File: config.mk
export PLATFORM = asap7
export DESIGN_NAME = egress_port
export DESIGN_NICKNAME = d
export VERILOG_FILES = /design/src/rtl/router_pkg.sv /design/src/rtl/sync_fifo.sv /design/src/rtl/egress_port.sv
export SDC_FILE = /design/constraint.sdc
export NUM_CORES = 1
export LEC_CHECK = 0
export BUFFER_PORTS_ARGS = -buffer_cell BUFx2_ASAP7_75t_R
export CORE_ASPECT_RATIO = 0.6
export CORE_UTILIZATION = 45
export CORNER = BC
export DETAILED_ROUTE_END_ITERATION = 10
export MAX_ROUTING_LAYER = M5
export PLACE_DENSITY = 0.65
export SLEW_MARGIN = 20
export SYNTH_ARGS = -nofsm -noshare
export SYNTH_HDL_FRONTEND = slang
export SYNTH_SLANG_ARGS = --single-unit
File: constraint.sdc
# times in ps, capacitances in fF
create_clock -name clk -period 260 [get_ports clk]
set_clock_uncertainty 15 [all_clocks]
set_input_delay 13 -clock clk [delete_from_list [all_inputs] [get_ports clk]]
set_output_delay 13 -clock clk [all_outputs]
set_load 5 [all_outputs]
File: src/rtl/router_pkg.sv
// Shared types for the router egress path: address/data widths, the packet
// record carried through the egress FIFO, and the egress FSM state encoding.
package router_pkg;

  localparam int ADDR_W = 4;
  localparam int DATA_W = 8;

  typedef struct packed {
    logic [ADDR_W-1:0] source;
    logic [ADDR_W-1:0] target;
    logic [DATA_W-1:0] data;
  } packet_t;

  typedef enum logic [1:0] {
    IDLE = 2'd0,
    SEND = 2'd1,
    GAP  = 2'd2
  } egress_state_t;

endpackage

File: src/rtl/sync_fifo.sv
// Single-clock FIFO of packet records with occupancy output. Pushes while full
// and pops while empty are ignored; DEPTH must be a power of two.
module sync_fifo
  import router_pkg::*;
#(
  parameter int WIDTH = $bits(packet_t),
  parameter int DEPTH = 4,
  localparam int AW = (DEPTH > 1) ? $clog2(DEPTH) : 1,
  localparam int LW = AW + 1
) (
  input  logic             clk,
  input  logic             rst_n,
  input  logic             push,
  input  logic [WIDTH-1:0] wdata,
  input  logic             pop,
  output logic [WIDTH-1:0] rdata,
  output logic             full,
  output logic             empty,
  output logic [LW-1:0]    level
);

  logic [WIDTH-1:0] mem_q [DEPTH];
  logic [WIDTH-1:0] mem_d [DEPTH];
  logic [AW-1:0]    wr_ptr_q, wr_ptr_d;
  logic [AW-1:0]    rd_ptr_q, rd_ptr_d;
  logic [LW-1:0]    level_q, level_d;
  logic             push_ok_s, pop_ok_s;

  assign full      = (level_q == LW'(DEPTH));
  assign empty     = (level_q == LW'(0));
  assign push_ok_s = push & ~full;
  assign pop_ok_s  = pop & ~empty;
  assign rdata     = mem_q[rd_ptr_q];
  assign level     = level_q;

  // Next-state for storage, pointers and occupancy; pointers wrap naturally.
  always_comb begin
    mem_d    = mem_q;
    wr_ptr_d = wr_ptr_q;
    rd_ptr_d = rd_ptr_q;
    level_d  = level_q;
    if (push_ok_s) begin
      mem_d[wr_ptr_q] = wdata;
      wr_ptr_d        = wr_ptr_q + AW'(1);
    end else begin
      wr_ptr_d = wr_ptr_q;
    end
    if (pop_ok_s) begin
      rd_ptr_d = rd_ptr_q + AW'(1);
    end else begin
      rd_ptr_d = rd_ptr_q;
    end
    case ({push_ok_s, pop_ok_s})
      2'b10:   level_d = level_q + LW'(1);
      2'b01:   level_d = level_q - LW'(1);
      default: level_d = level_q;
    endcase
  end

  // State registers; reset discards all stored packets.
  always_ff @(posedge clk or negedge rst_n) begin
    if (!rst_n) begin
      for (int i = 0; i < DEPTH; i++) begin
        mem_q[i] <= {WIDTH{1'b0}};
      end
      wr_ptr_q <= AW'(0);
      rd_ptr_q <= AW'(0);
      level_q  <= LW'(0);
    end else begin
      mem_q    <= mem_d;
      wr_ptr_q <= wr_ptr_d;
      rd_ptr_q <= rd_ptr_d;
      level_q  <= level_d;
    end
  end

endmodule

File: src/rtl/egress_port.sv
// Router egress port: filters fabric packets by target address, buffers them,
// and emits one single-cycle strobe per packet with an optional inter-packet gap.
module egress_port
  import router_pkg::*;
#(
  parameter int PORT_ID    = 2,
  parameter int DEPTH      = 4,
  parameter int GAP_CYCLES = 0,
  localparam int LW = $clog2(DEPTH) + 1
) (
  input  logic              clk,
  input  logic              rst_n,
  input  logic              valid_in,
  input  logic [ADDR_W-1:0] source_in,
  input  logic [ADDR_W-1:0] target_in,
  input  logic [DATA_W-1:0] data_in,
  output logic              in_ready,
  input  logic              out_hold,
  output logic              valid_out,
  output logic [ADDR_W-1:0] source_out,
  output logic [ADDR_W-1:0] target_out,
  output logic [DATA_W-1:0] data_out,
  output logic [LW-1:0]     level,
  output logic [7:0]        drop_cnt,
  output logic [7:0]        misroute_cnt
);

  egress_state_t state_q, state_d;
  packet_t       pkt_q, pkt_d;
  packet_t       in_pkt_s, head_s;
  logic          valid_q, valid_d;
  logic [3:0]    gap_q, gap_d;
  logic [7:0]    drop_q, drop_d;
  logic [7:0]    mis_q, mis_d;
  logic          match_s, push_s, pop_s, full_s, empty_s, start_s;

  assign in_pkt_s.source = source_in;
  assign in_pkt_s.target = target_in;
  assign in_pkt_s.data   = data_in;
  assign match_s = (target_in == ADDR_W'(PORT_ID));
  assign push_s  = valid_in & match_s;
  assign start_s = ~empty_s & ~out_hold;

  sync_fifo #(.WIDTH($bits(packet_t)), .DEPTH(DEPTH)) u_fifo (
    .clk   (clk),
    .rst_n (rst_n),
    .push  (push_s),
    .wdata (in_pkt_s),
    .pop   (pop_s),
    .rdata (head_s),
    .full  (full_s),
    .empty (empty_s),
    .level (level)
  );

  // Drop counters: a misroute wins over a full FIFO; both saturate.
  always_comb begin
    mis_d  = mis_q;
    drop_d = drop_q;
    if (valid_in && !match_s && (mis_q != 8'hFF)) begin
      mis_d = mis_q + 8'd1;
    end else if (push_s && full_s && (drop_q != 8'hFF)) begin
      drop_d = drop_q + 8'd1;
    end else begin
      mis_d  = mis_q;
      drop_d = drop_q;
    end
  end

  // Output FSM; the last gap cycle may start the next pulse so the gap is exact.
  always_comb begin
    state_d = state_q;
    gap_d   = gap_q;
    pkt_d   = pkt_q;
    valid_d = 1'b0;
    pop_s   = 1'b0;
    case (state_q)
      IDLE, GAP, SEND: begin
        if ((state_q == SEND) && (GAP_CYCLES != 0)) begin
          gap_d   = 4'(GAP_CYCLES);
          state_d = GAP;
        end else if ((state_q == GAP) && (gap_q > 4'd1)) begin
          gap_d   = gap_q - 4'd1;
          state_d = GAP;
        end else if (start_s) begin
          gap_d   = 4'd0;
          pop_s   = 1'b1;
          pkt_d   = head_s;
          valid_d = 1'b1;
          state_d = SEND;
        end else begin
          gap_d   = 4'd0;
          state_d = IDLE;
        end
      end
      default: begin
        state_d = IDLE;
        gap_d   = 4'd0;
      end
    endcase
  end

  // Registered outputs and control state.
  always_ff @(posedge clk or negedge rst_n) begin
    if (!rst_n) begin
      state_q <= IDLE;
      gap_q   <= 4'd0;
      pkt_q   <= '{source: 4'd0, target: 4'd0, data: 8'd0};
      valid_q <= 1'b0;
      drop_q  <= 8'd0;
      mis_q   <= 8'd0;
    end else begin
      state_q <= state_d;
      gap_q   <= gap_d;
      pkt_q   <= pkt_d;
      valid_q <= valid_d;
      drop_q  <= drop_d;
      mis_q   <= mis_d;
    end
  end

  assign in_ready     = ~full_s;
  assign valid_out    = valid_q;
  assign source_out   = pkt_q.source;
  assign target_out   = pkt_q.target;
  assign data_out     = pkt_q.data;
  assign drop_cnt     = drop_q;
  assign misroute_cnt = mis_q;

endmodule

==> out/metrics.cfg, run 1 <==
[detailed_routing]
ant_nets = 0
drc = 0
wl_m4_microns = 128
wire_per_inst_microns = 1.81
routed.top_layer = M5
vias_per_cell = 6.44
dr_wl_m3_microns = 684
wl_m2_microns = 632
firstDrtPassIters = 3
via_count = 5286
wl_microns = 1480
first_iter_violations = 116

[floorplan]
fp-row-count = 37
start_util_pct = 45.9
num_io_pins = 57
core_area_sq_um = 169
die_h_microns = 12.2
fp.dieArea_sq_um = 230
die_x_microns = 18.9

[logic_synthesis]
ys_async_sr_fraction_pct = 100
avgSynthCellArea_sq_um = 0.153
synth_warnings = 1
ys_types = 33
synth_area_leader_cell = DFFASRHQNx1
netlist_instances = 507
ys_ff_latch = 109
synth_top_area_share_pct = 53.4
seq_area_frac_synth_pct = 53.4
netlist_area_sq_um = 77.4
synth_area_leaders = DFFASRHQNx1 (53%), NAND2x1 (8.5%), OA21x2 (7.9%), OA211x2 (5.0%), INVx1 (4.3%)
synthFlopType = DFFASRHQNx1

[final_layout]
final_area_sq_um = 94.5
n_antenna_cell = 0
fin_util_pct = 55.9
drive_above_1_share_pct = 41.0
nNetsFinal = 762
final_cell_mix = BUFx2 (133), DFFASRHQNx1 (109), TIEHIx1 (109)
final_cells = 821
final_common_cell = BUFx2
area_growth_pct = 22.0

[clock_network]
clk_path_buf_depth = 2
cts-root-buf = BUFx4
clk_pin_slew_ps = 25
cts_setup_buffers = 0
cts_tree = built
cts_sinks = 109
cts_made_buffers = 9
htreeDepth = 3
insertion_delay_ps = 51

[timing]
timing.setup.tns_ps = 0
finalHoldViolations = 0
final-setup-viol-count = 0
finalCritPeriodShare_pct = 92.4
slew_headroom_pct = 69.9
setup_ws_ps = 19.8
worstMarginPinSlew_ps = 96.2
min_period_ps = 240
finalMaxSlewViolations = 0
fmax_mhz = 4160
hold_ws_ps = 3.38
rsz0062_at_grt = no

[setup_path]
slowest_delay_ps = 53
critical_path.cell_chain = AND2x2 -> AND2x2 -> OR4x2 -> BUFx6f -> NAND2x1 -> OA21x2 -> BUFx2
critical-path-slowest-cell = DFFASRHQNx1
r2r_cells = 7
crit_family = simple AND/OR/NAND/NOR gates
cp_num_buf_inv = 2
startpoint_type = flop
cp_common_cell = AND2x2
worst-setup-path-type = flop to flop
cp.required_ps = 284
worstPathMaxFanout = 22
worst_setup_path_end_kind = flop
worstPathArrival_ps = 264
crit_cells = 7

[global_routing]
grt_overflow = 0
grtUsageTotal_pct = 10.7
grt_pass1_wl_microns = 2440
grt_max_degree = 52
grt_pass1_vias = 5016

[power_and_ir_drop]
power_leakage_nw = 48.9
powerDensity_nw_per_um2 = 27400
finalPower_mw = 2.59
max-vdd-ir-drop_v = 0.00645

[min_path]
hold_path_class = input port to flop
min_path_cells = 5

[place]
postPlaceCellArea_sq_um = 86.8
gp_congestion = 0.630
port_buffers = 56
place_ws_ps = 32.7
dp_hpwl_microns = 947
place_inst = 729

[status]
status = finished clean

[run]
drv_cap = 0

-- worst paths after layout --
kind	start	end	slack, ps
min reg2reg	u_fifo.mem_q[41]$_DFFE_PN0P_	u_fifo.mem_q[41]$_DFFE_PN0P_	23
min	target_in[3]	drop_cnt[5]$_DFFE_PN0P_	3
max in group asynchronous	rst_n	u_fifo.mem_q[62]$_DFFE_PN0P_	183
min in group asynchronous	rst_n	u_fifo.mem_q[34]$_DFFE_PN0P_	8
max reg2reg	u_fifo.level[1]$_DFFE_PN0P_	u_fifo.mem_q[61]$_DFFE_PN0P_	20
max	u_fifo.level[1]$_DFFE_PN0P_	u_fifo.mem_q[61]$_DFFE_PN0P_	20
-- registers in the layout, indices dropped and copies added (netlist names) --
name,flops
u_fifo.wr_ptr_q,2
gap_q,4
source_out,4
misroute_cnt,8
drop_cnt,8
u_fifo.level,3
u_fifo.rd_ptr_q,2
state_q,2
data_out,8
target_out,4
u_fifo.mem_q,64
-- synth_stat cells (all sizes together), types with 4 or more instances --
library cell  count
AND2             23
INV              79
OA211            33
OR4              11
OR2               4
NAND2            75
NOR2             14
BUF              26
XNOR2            19
AO21             12
OA21             60
OR3              22
DFFASRHQN       109
AND3              7
-- timing repair --
item | 4_1_cts | 5_1_grt
hold endpoints to repair | 82 | 0
hold buffers | 76 | 0
resized for setup | 0 | 0
-- layout make-up --
cell class              count  area (sq um)
clock buffers              11          1.22
clock inverters             5         0.904
fillers                   884          74.4
inverters                  79          3.50
multi-input cells         292          29.8
flip-flops and latches    109          41.3
well taps                  74          2.16
tie cells                 109          4.77
repair buffers            142          10.8
-- routing by layer --
metal | track usage [%] | vias up
M7 | - | -
M6 | - | 0
M5 | 1.76 | 0
M4 | 2.24 | 51
M3 | 15.6 | 268
M2 | 20.5 | 2977
M1 | - | 1990
-- power breakdown --
group          leakage, nW  internal (mW)  switching (mW)
Sequential            13.1          0.881           0.151
Clock                 1.34          0.130           0.225
Combinational         34.5          0.620           0.583
Total                 48.9           1.63           0.959
-- cells by family (layout without fill, tap and decap cells) --
logic type                count (synthesis)  in the layout  share of synthesized area, %
and+or+nand+nor                         161            161                          19.0
AOI/OAI and AO/OA                       112            112                          15.6
DFF                                     109            109                          53.4
buffers and inverters                   105            237                          8.10
xor gates and xnor gates                 19             19                          3.95
other                                     1            109                        0.0565
-- worst reg2reg max path: cells and delay by family (launching register included) --
family	cells	stage delay, ps
AOI/OAI and AO/OA	1	17
buffers and inverters	2	35
DFF	1	53
and+or+nand+nor	4	108
Power figures use the tool's default switching activity.
==> run 2: changes to the inputs <==
==> constraint.sdc (replaced) <==
# times in ps, capacitances in fF
create_clock -name clk -period 275 [get_ports clk]
set_clock_uncertainty 15 [all_clocks]
set_input_delay 13.75 -clock clk [delete_from_list [all_inputs] [get_ports clk]]
set_output_delay 13.75 -clock clk [all_outputs]
set_load 5 [all_outputs]
==> run 2 against run 1 <==
Net effect: utilization fell by 0.67 points; highest routed layer unchanged; cell count fell by 0.73%; non-clock buffer count fell by 6; critical path depth did not move; largest power group unchanged; design area fell by 1.2%; via count fell by 0.11%; first-iteration DRC count rose by 34%; setup slack improved by 12 ps; sequential share of layout area rose by 0.53 points.
==> out/metrics.cfg, run 2 (synthesized netlist as in run 1, its figures left out) <==
[timing]
worstMarginPinSlew_ps = 219
finalHoldViolations = 0
finalCritPeriodShare_pct = 88.5
finalMaxSlewViolations = 0
final-setup-viol-count = 0
fmax_mhz = 4110
min_period_ps = 243
slew_headroom_pct = 31.6
timing.setup.tns_ps = 0
hold_ws_ps = 2.12
setup_ws_ps = 31.7
rsz0062_at_grt = no

[global_routing]
grt_pass1_vias = 4850
grtUsageTotal_pct = 10.5
grt_max_degree = 99
grt_overflow = 0
grt_pass1_wl_microns = 2390

[status]
status = finished clean

[setup_path]
critical-path-slowest-cell = DFFASRHQNx1
critical_path.cell_chain = AND2x2 -> AND2x2 -> INVx2 -> AND2x2 -> AND3x1 -> AO21x1 -> BUFx2
worstPathArrival_ps = 266
startpoint_type = flop
crit_family = simple AND/OR/NAND/NOR gates
cp_num_buf_inv = 2
worst_setup_path_end_kind = flop
slowest_delay_ps = 53
cp.required_ps = 298
worst-setup-path-type = flop to flop
cp_common_cell = AND2x2
worstPathMaxFanout = 12

[place]
dp_hpwl_microns = 925
gp_congestion = 0.613
place_ws_ps = 43.6
port_buffers = 56

[clock_network]
clk_pin_slew_ps = 23
cts_tree = built
cts_made_buffers = 9
htreeDepth = 3
cts_setup_buffers = 0
ctsResizeCount = 0
insertion_delay_ps = 51
cts_sinks = 109
cts_hold_buf = 73
cts-root-buf = BUFx4
clk_path_buf_depth = 2

[floorplan]
fp-row-count = 37
core_area_sq_um = 169
num_io_pins = 57
start_util_pct = 45.9
die_x_microns = 18.9
die_h_microns = 12.2
fp.dieArea_sq_um = 230

[power_and_ir_drop]
max-vdd-ir-drop_v = 0.00597
finalPower_mw = 2.45
power_leakage_nw = 47.9
powerDensity_nw_per_um2 = 26200

[final_layout]
final_common_cell = BUFx2
nNetsFinal = 756
top_register = u_fifo.mem_q
final_cell_mix = BUFx2 (130), DFFASRHQNx1 (109), TIEHIx1 (109)
fillers = 909
drive_above_1_share_pct = 40.5
largest_reg_flops = 64
area_growth_pct = 20.5
multi_input_area_sq_um = 29.8
n_antenna_cell = 0
seq_area_sq_um = 41.3

[detailed_routing]
ant_nets = 0
firstDrtPassIters = 4
drc = 0
first_iter_violations = 156
dr_wl_m3_microns = 686
wl_microns = 1480
vias_per_cell = 6.48
wire_per_inst_microns = 1.81
wl_m4_microns = 113
wl_m2_microns = 635
via_count = 5280

[min_path]
hold_path_class = input port to async pin

[run]
drv_cap = 0

-- run 2: changes by cell type in the layout (fill, tap and decap cells not counted), sizes merged --
cell / change
INV: +2
BUF: -6
CKINVDC: -2
-- run 2: layout make-up --
| cell class | instances | area share, % |
|---|---|---|
| Clock buffer | 11 | 1.31 |
| Clock inverter | 5 | 0.516 |
| Inverter | 79 | 3.75 |
| Multi-Input combinational cell | 292 | 31.9 |
| Sequential cell | 109 | 44.3 |
| Tap cell | 74 | 2.31 |
| Tie cell | 109 | 5.11 |
| Timing Repair Buffer | 136 | 10.8 |
-- run 2: per-layer routing --
metal	part of all wire (%)	vias up	global-route usage, %
M4	7.7	48	2.65
M1	-	1977	-
M3	47	243	15.3
M5	2.6	0	1.94
M7	0	-	-
M6	0	0	-
M2	43	3012	19.9
-- run 2: power by group --
part / switching, mW / leakage (nW) / internal (mW)
combinational: 0.553 / 33.5 / 0.584
sequential: 0.142 / 13.1 / 0.835
clock: 0.210 / 1.33 / 0.122
-- run 2: worst min-delay path, cell delays in order --
cell and delay (ps):
BUFx2 10, BUFx2 11, BUFx2 11, BUFx2 12, BUFx6f 26
-- run 2: final timing paths --
| kind | start | slack [ps] | to | depth (start not counted) |
|---|---|---|---|---|
| hold / removal | rst_n | 2 | drop_cnt[3]$_DFFE_PN0P_ | 5 |
| setup / recovery | u_fifo.level[1]$_DFFE_PN0P_ | 32 | u_fifo.mem_q[22]$_DFFE_PN0P_ | 7 |
| setup reg to reg | u_fifo.level[1]$_DFFE_PN0P_ | 32 | u_fifo.mem_q[22]$_DFFE_PN0P_ | 7 |
| min in group clk | target_in[3] | 6 | drop_cnt[5]$_DFFE_PN0P_ | 5 |
| hold reg to reg | u_fifo.mem_q[41]$_DFFE_PN0P_ | 22 | u_fifo.mem_q[41]$_DFFE_PN0P_ | 1 |
| max in group asynchronous | rst_n | 179 | source_out[2]$_DFFE_PN0P_ | 5 |
-- run 2: stage by stage --
stage | cell area [sq um] | util [%] | cells
finish | 93.3 | 55.3 | 815
global route | 93.3 | 55.3 | 815
CTS | 93.3 | 55.3 | 815
detailed placement | 86.3 | 51.1 | 726
global placement | 86.3 | 51.1 | 726
floorplan | 82.2 | - | 615
==> run 3: changes to the inputs <==
--- a/config.mk
+++ b/config.mk
@@ -7,8 +7,10 @@
 export LEC_CHECK = 0
 export BUFFER_PORTS_ARGS = -buffer_cell BUFx2_ASAP7_75t_R
 export CORE_ASPECT_RATIO = 0.6
+export CORE_MARGIN = 1.5
 export CORE_UTILIZATION = 45
 export CORNER = BC
+export CTS_BUF_LIST = BUFx4_ASAP7_75t_R BUFx8_ASAP7_75t_R
 export DETAILED_ROUTE_END_ITERATION = 10
 export MAX_ROUTING_LAYER = M5
 export PLACE_DENSITY = 0.65
==> run 3 against run 2 <==
Net effect: sequential share of layout area decreased by 0.41 points; combinational power hardly changed; critical path depth is the same; clock power down 3%; clock-buffer cell count shrank 2; critical endpoint is now u_fifo.mem_q[46]$_DFFE_PN0P_; largest cell class unchanged; power decreased by 0.22%; critical path type unchanged; die area increased by 14%; via count rose by 1.5%; utilization up 0.52 points.
==> out/metrics.cfg, run 3 (synthesized netlist as in run 1, its figures left out) <==
[timing]
worstMarginPinSlew_ps = 122
finalHoldViolations = 0
final-setup-viol-count = 0
fmax_mhz = 4050
rsz0062_at_grt = no
finalCritPeriodShare_pct = 89.7
finalMaxSlewViolations = 0
slew_headroom_pct = 62.0
hold_ws_ps = 3.13
timing.setup.tns_ps = 0
min_period_ps = 247

[place]
dp_hpwl_microns = 984
port_buffers = 56
gp_congestion = 0.588
place_inst = 729

[final_layout]
seq_area_sq_um = 41.3
n_antenna_cell = 0
nNetsFinal = 762
largest_reg_flops = 64
final_cell_mix = BUFx2 (132), DFFASRHQNx1 (109), TIEHIx1 (109)
fillers = 904
multi_input_area_sq_um = 29.8
drive_above_1_share_pct = 41.0
area_growth_pct = 21.7
final_common_cell = BUFx2
final_cells = 821
top_register = u_fifo.mem_q

[floorplan]
die_h_microns = 13.2
num_io_pins = 57
die_x_microns = 19.9
fp.dieArea_sq_um = 262
start_util_pct = 45.9
fp-row-count = 37
core_area_sq_um = 169

[setup_path]
r2r_setup_slack_ps = 28
worstPathMaxFanout = 28
worst_setup_path_end_kind = flop
cp.required_ps = 300
startpoint_type = flop
worst-setup-path-type = flop to flop
worstPathArrival_ps = 271

[clock_network]
cts_sinks = 109
cts-root-buf = BUFx4
clk_path_buf_depth = 2
cts_made_buffers = 9
htreeDepth = 3
ctsResizeCount = 0
insertion_delay_ps = 53
clk_pin_slew_ps = 25
cts_tree = built

[power_and_ir_drop]
power_leakage_nw = 48.3
powerDensity_nw_per_um2 = 25900
max-vdd-ir-drop_v = 0.00622

[detailed_routing]
via_count = 5361
vias_per_cell = 6.53
firstDrtPassIters = 4
wire_per_inst_microns = 1.85
drc = 0
ant_nets = 0
wl_microns = 1520
first_iter_violations = 148

[global_routing]
grt_pass1_wl_microns = 2440
grtUsageTotal_pct = 9.45
grt_overflow = 0
use_m4_pct = 2.36
top_usage_layer = M2
m2_usage_pct = 18.4
grt_pass1_vias = 4804
m3_usage_pct = 13.0
grt_max_degree = 37

[run]
drv_cap = 0

[min_path]
hold_path_class = input port to flop

[status]
status = finished clean

## run 3: cell types whose count changed in the layout (fill, tap and decap cells not counted), sizes merged
cell / delta
BUF: +4
CKINVDC: +2
## run 3: area by class of cell
cell class | count | share of cell area, %
tie | 109 | 5.06
clock inverter | 7 | 1.19
multi-input combinational | 292 | 31.6
timing repair buffer | 142 | 11.3
inverter | 79 | 3.71
sequential | 109 | 43.9
tap | 74 | 2.29
clock buffer | 9 | 0.975
## run 3: what timing repair did
item	4_1_cts	5_1_grt
setup buffers	0	0
hold buffers	76	0
hold endpoints to repair	92	0
endpoints found under the setup margin	0	0
## run 3: through the flow
step / power, mW / worst slack, ps / cell area (sq um) / utilization, %
3_3_place_gp: 2.08 / 51.5 / 86.6 / 51.3
3_5_place_dp: 2.09 / 48.2 / 86.6 / 51.3
5_1_grt: 2.52 / 25.4 / 94.2 / 55.8
6_report: 2.44 / 28.4 / 94.2 / 55.8
4_1_cts: 2.45 / 36.1 / 94.2 / 55.8
2_1_floorplan: 1.91 / 52.5 / 82.2 / -
## run 3: per-layer routing
layer | routed length (microns) | share of wire [%] | vias to the layer above
M3 | 698 | 46 | 303
M4 | 147 | 9.7 | 58
M2 | 626 | 41 | 3011
M5 | 44 | 2.9 | 0
M6 | 0 | 0 | 0
M1 | - | - | 1989
M7 | 0 | 0 | -
## run 3: report_power, final
group | switching (mW) | leakage, nW | internal (mW)
Sequential | 0.152 | 13.1 | 0.833
Combinational | 0.545 | 34.0 | 0.588
Clock | 0.222 | 1.24 | 0.100
## run 3: worst max-delay path, cell delays in order (launching register included)
cell	delay, ps
DFFASRHQNx1	54
AND2x2	22
AND2x2	21
OR4x1	28
BUFx3	32
NAND2x1	17
OA21x2	17
BUFx2	13
## run 3: worst paths after layout
| check | from | endpoint | cells after the start |
|---|---|---|---|
| worst min-delay path | target_in[3] | drop_cnt[5]$_DFFE_PN0P_ | 5 |
| worst max register to register | u_fifo.level[1]$_DFFE_PN0P_ | u_fifo.mem_q[46]$_DFFE_PN0P_ | 7 |
| min in group asynchronous | rst_n | u_fifo.mem_q[11]$_DFFE_PN0P_ | 6 |
| worst max-delay path | u_fifo.level[1]$_DFFE_PN0P_ | u_fifo.mem_q[46]$_DFFE_PN0P_ | 7 |
| worst min register to register | u_fifo.mem_q[9]$_DFFE_PN0P_ | u_fifo.mem_q[9]$_DFFE_PN0P_ | 1 |
| max in group asynchronous | rst_n | u_fifo.mem_q[51]$_DFFE_PN0P_ | 6 |
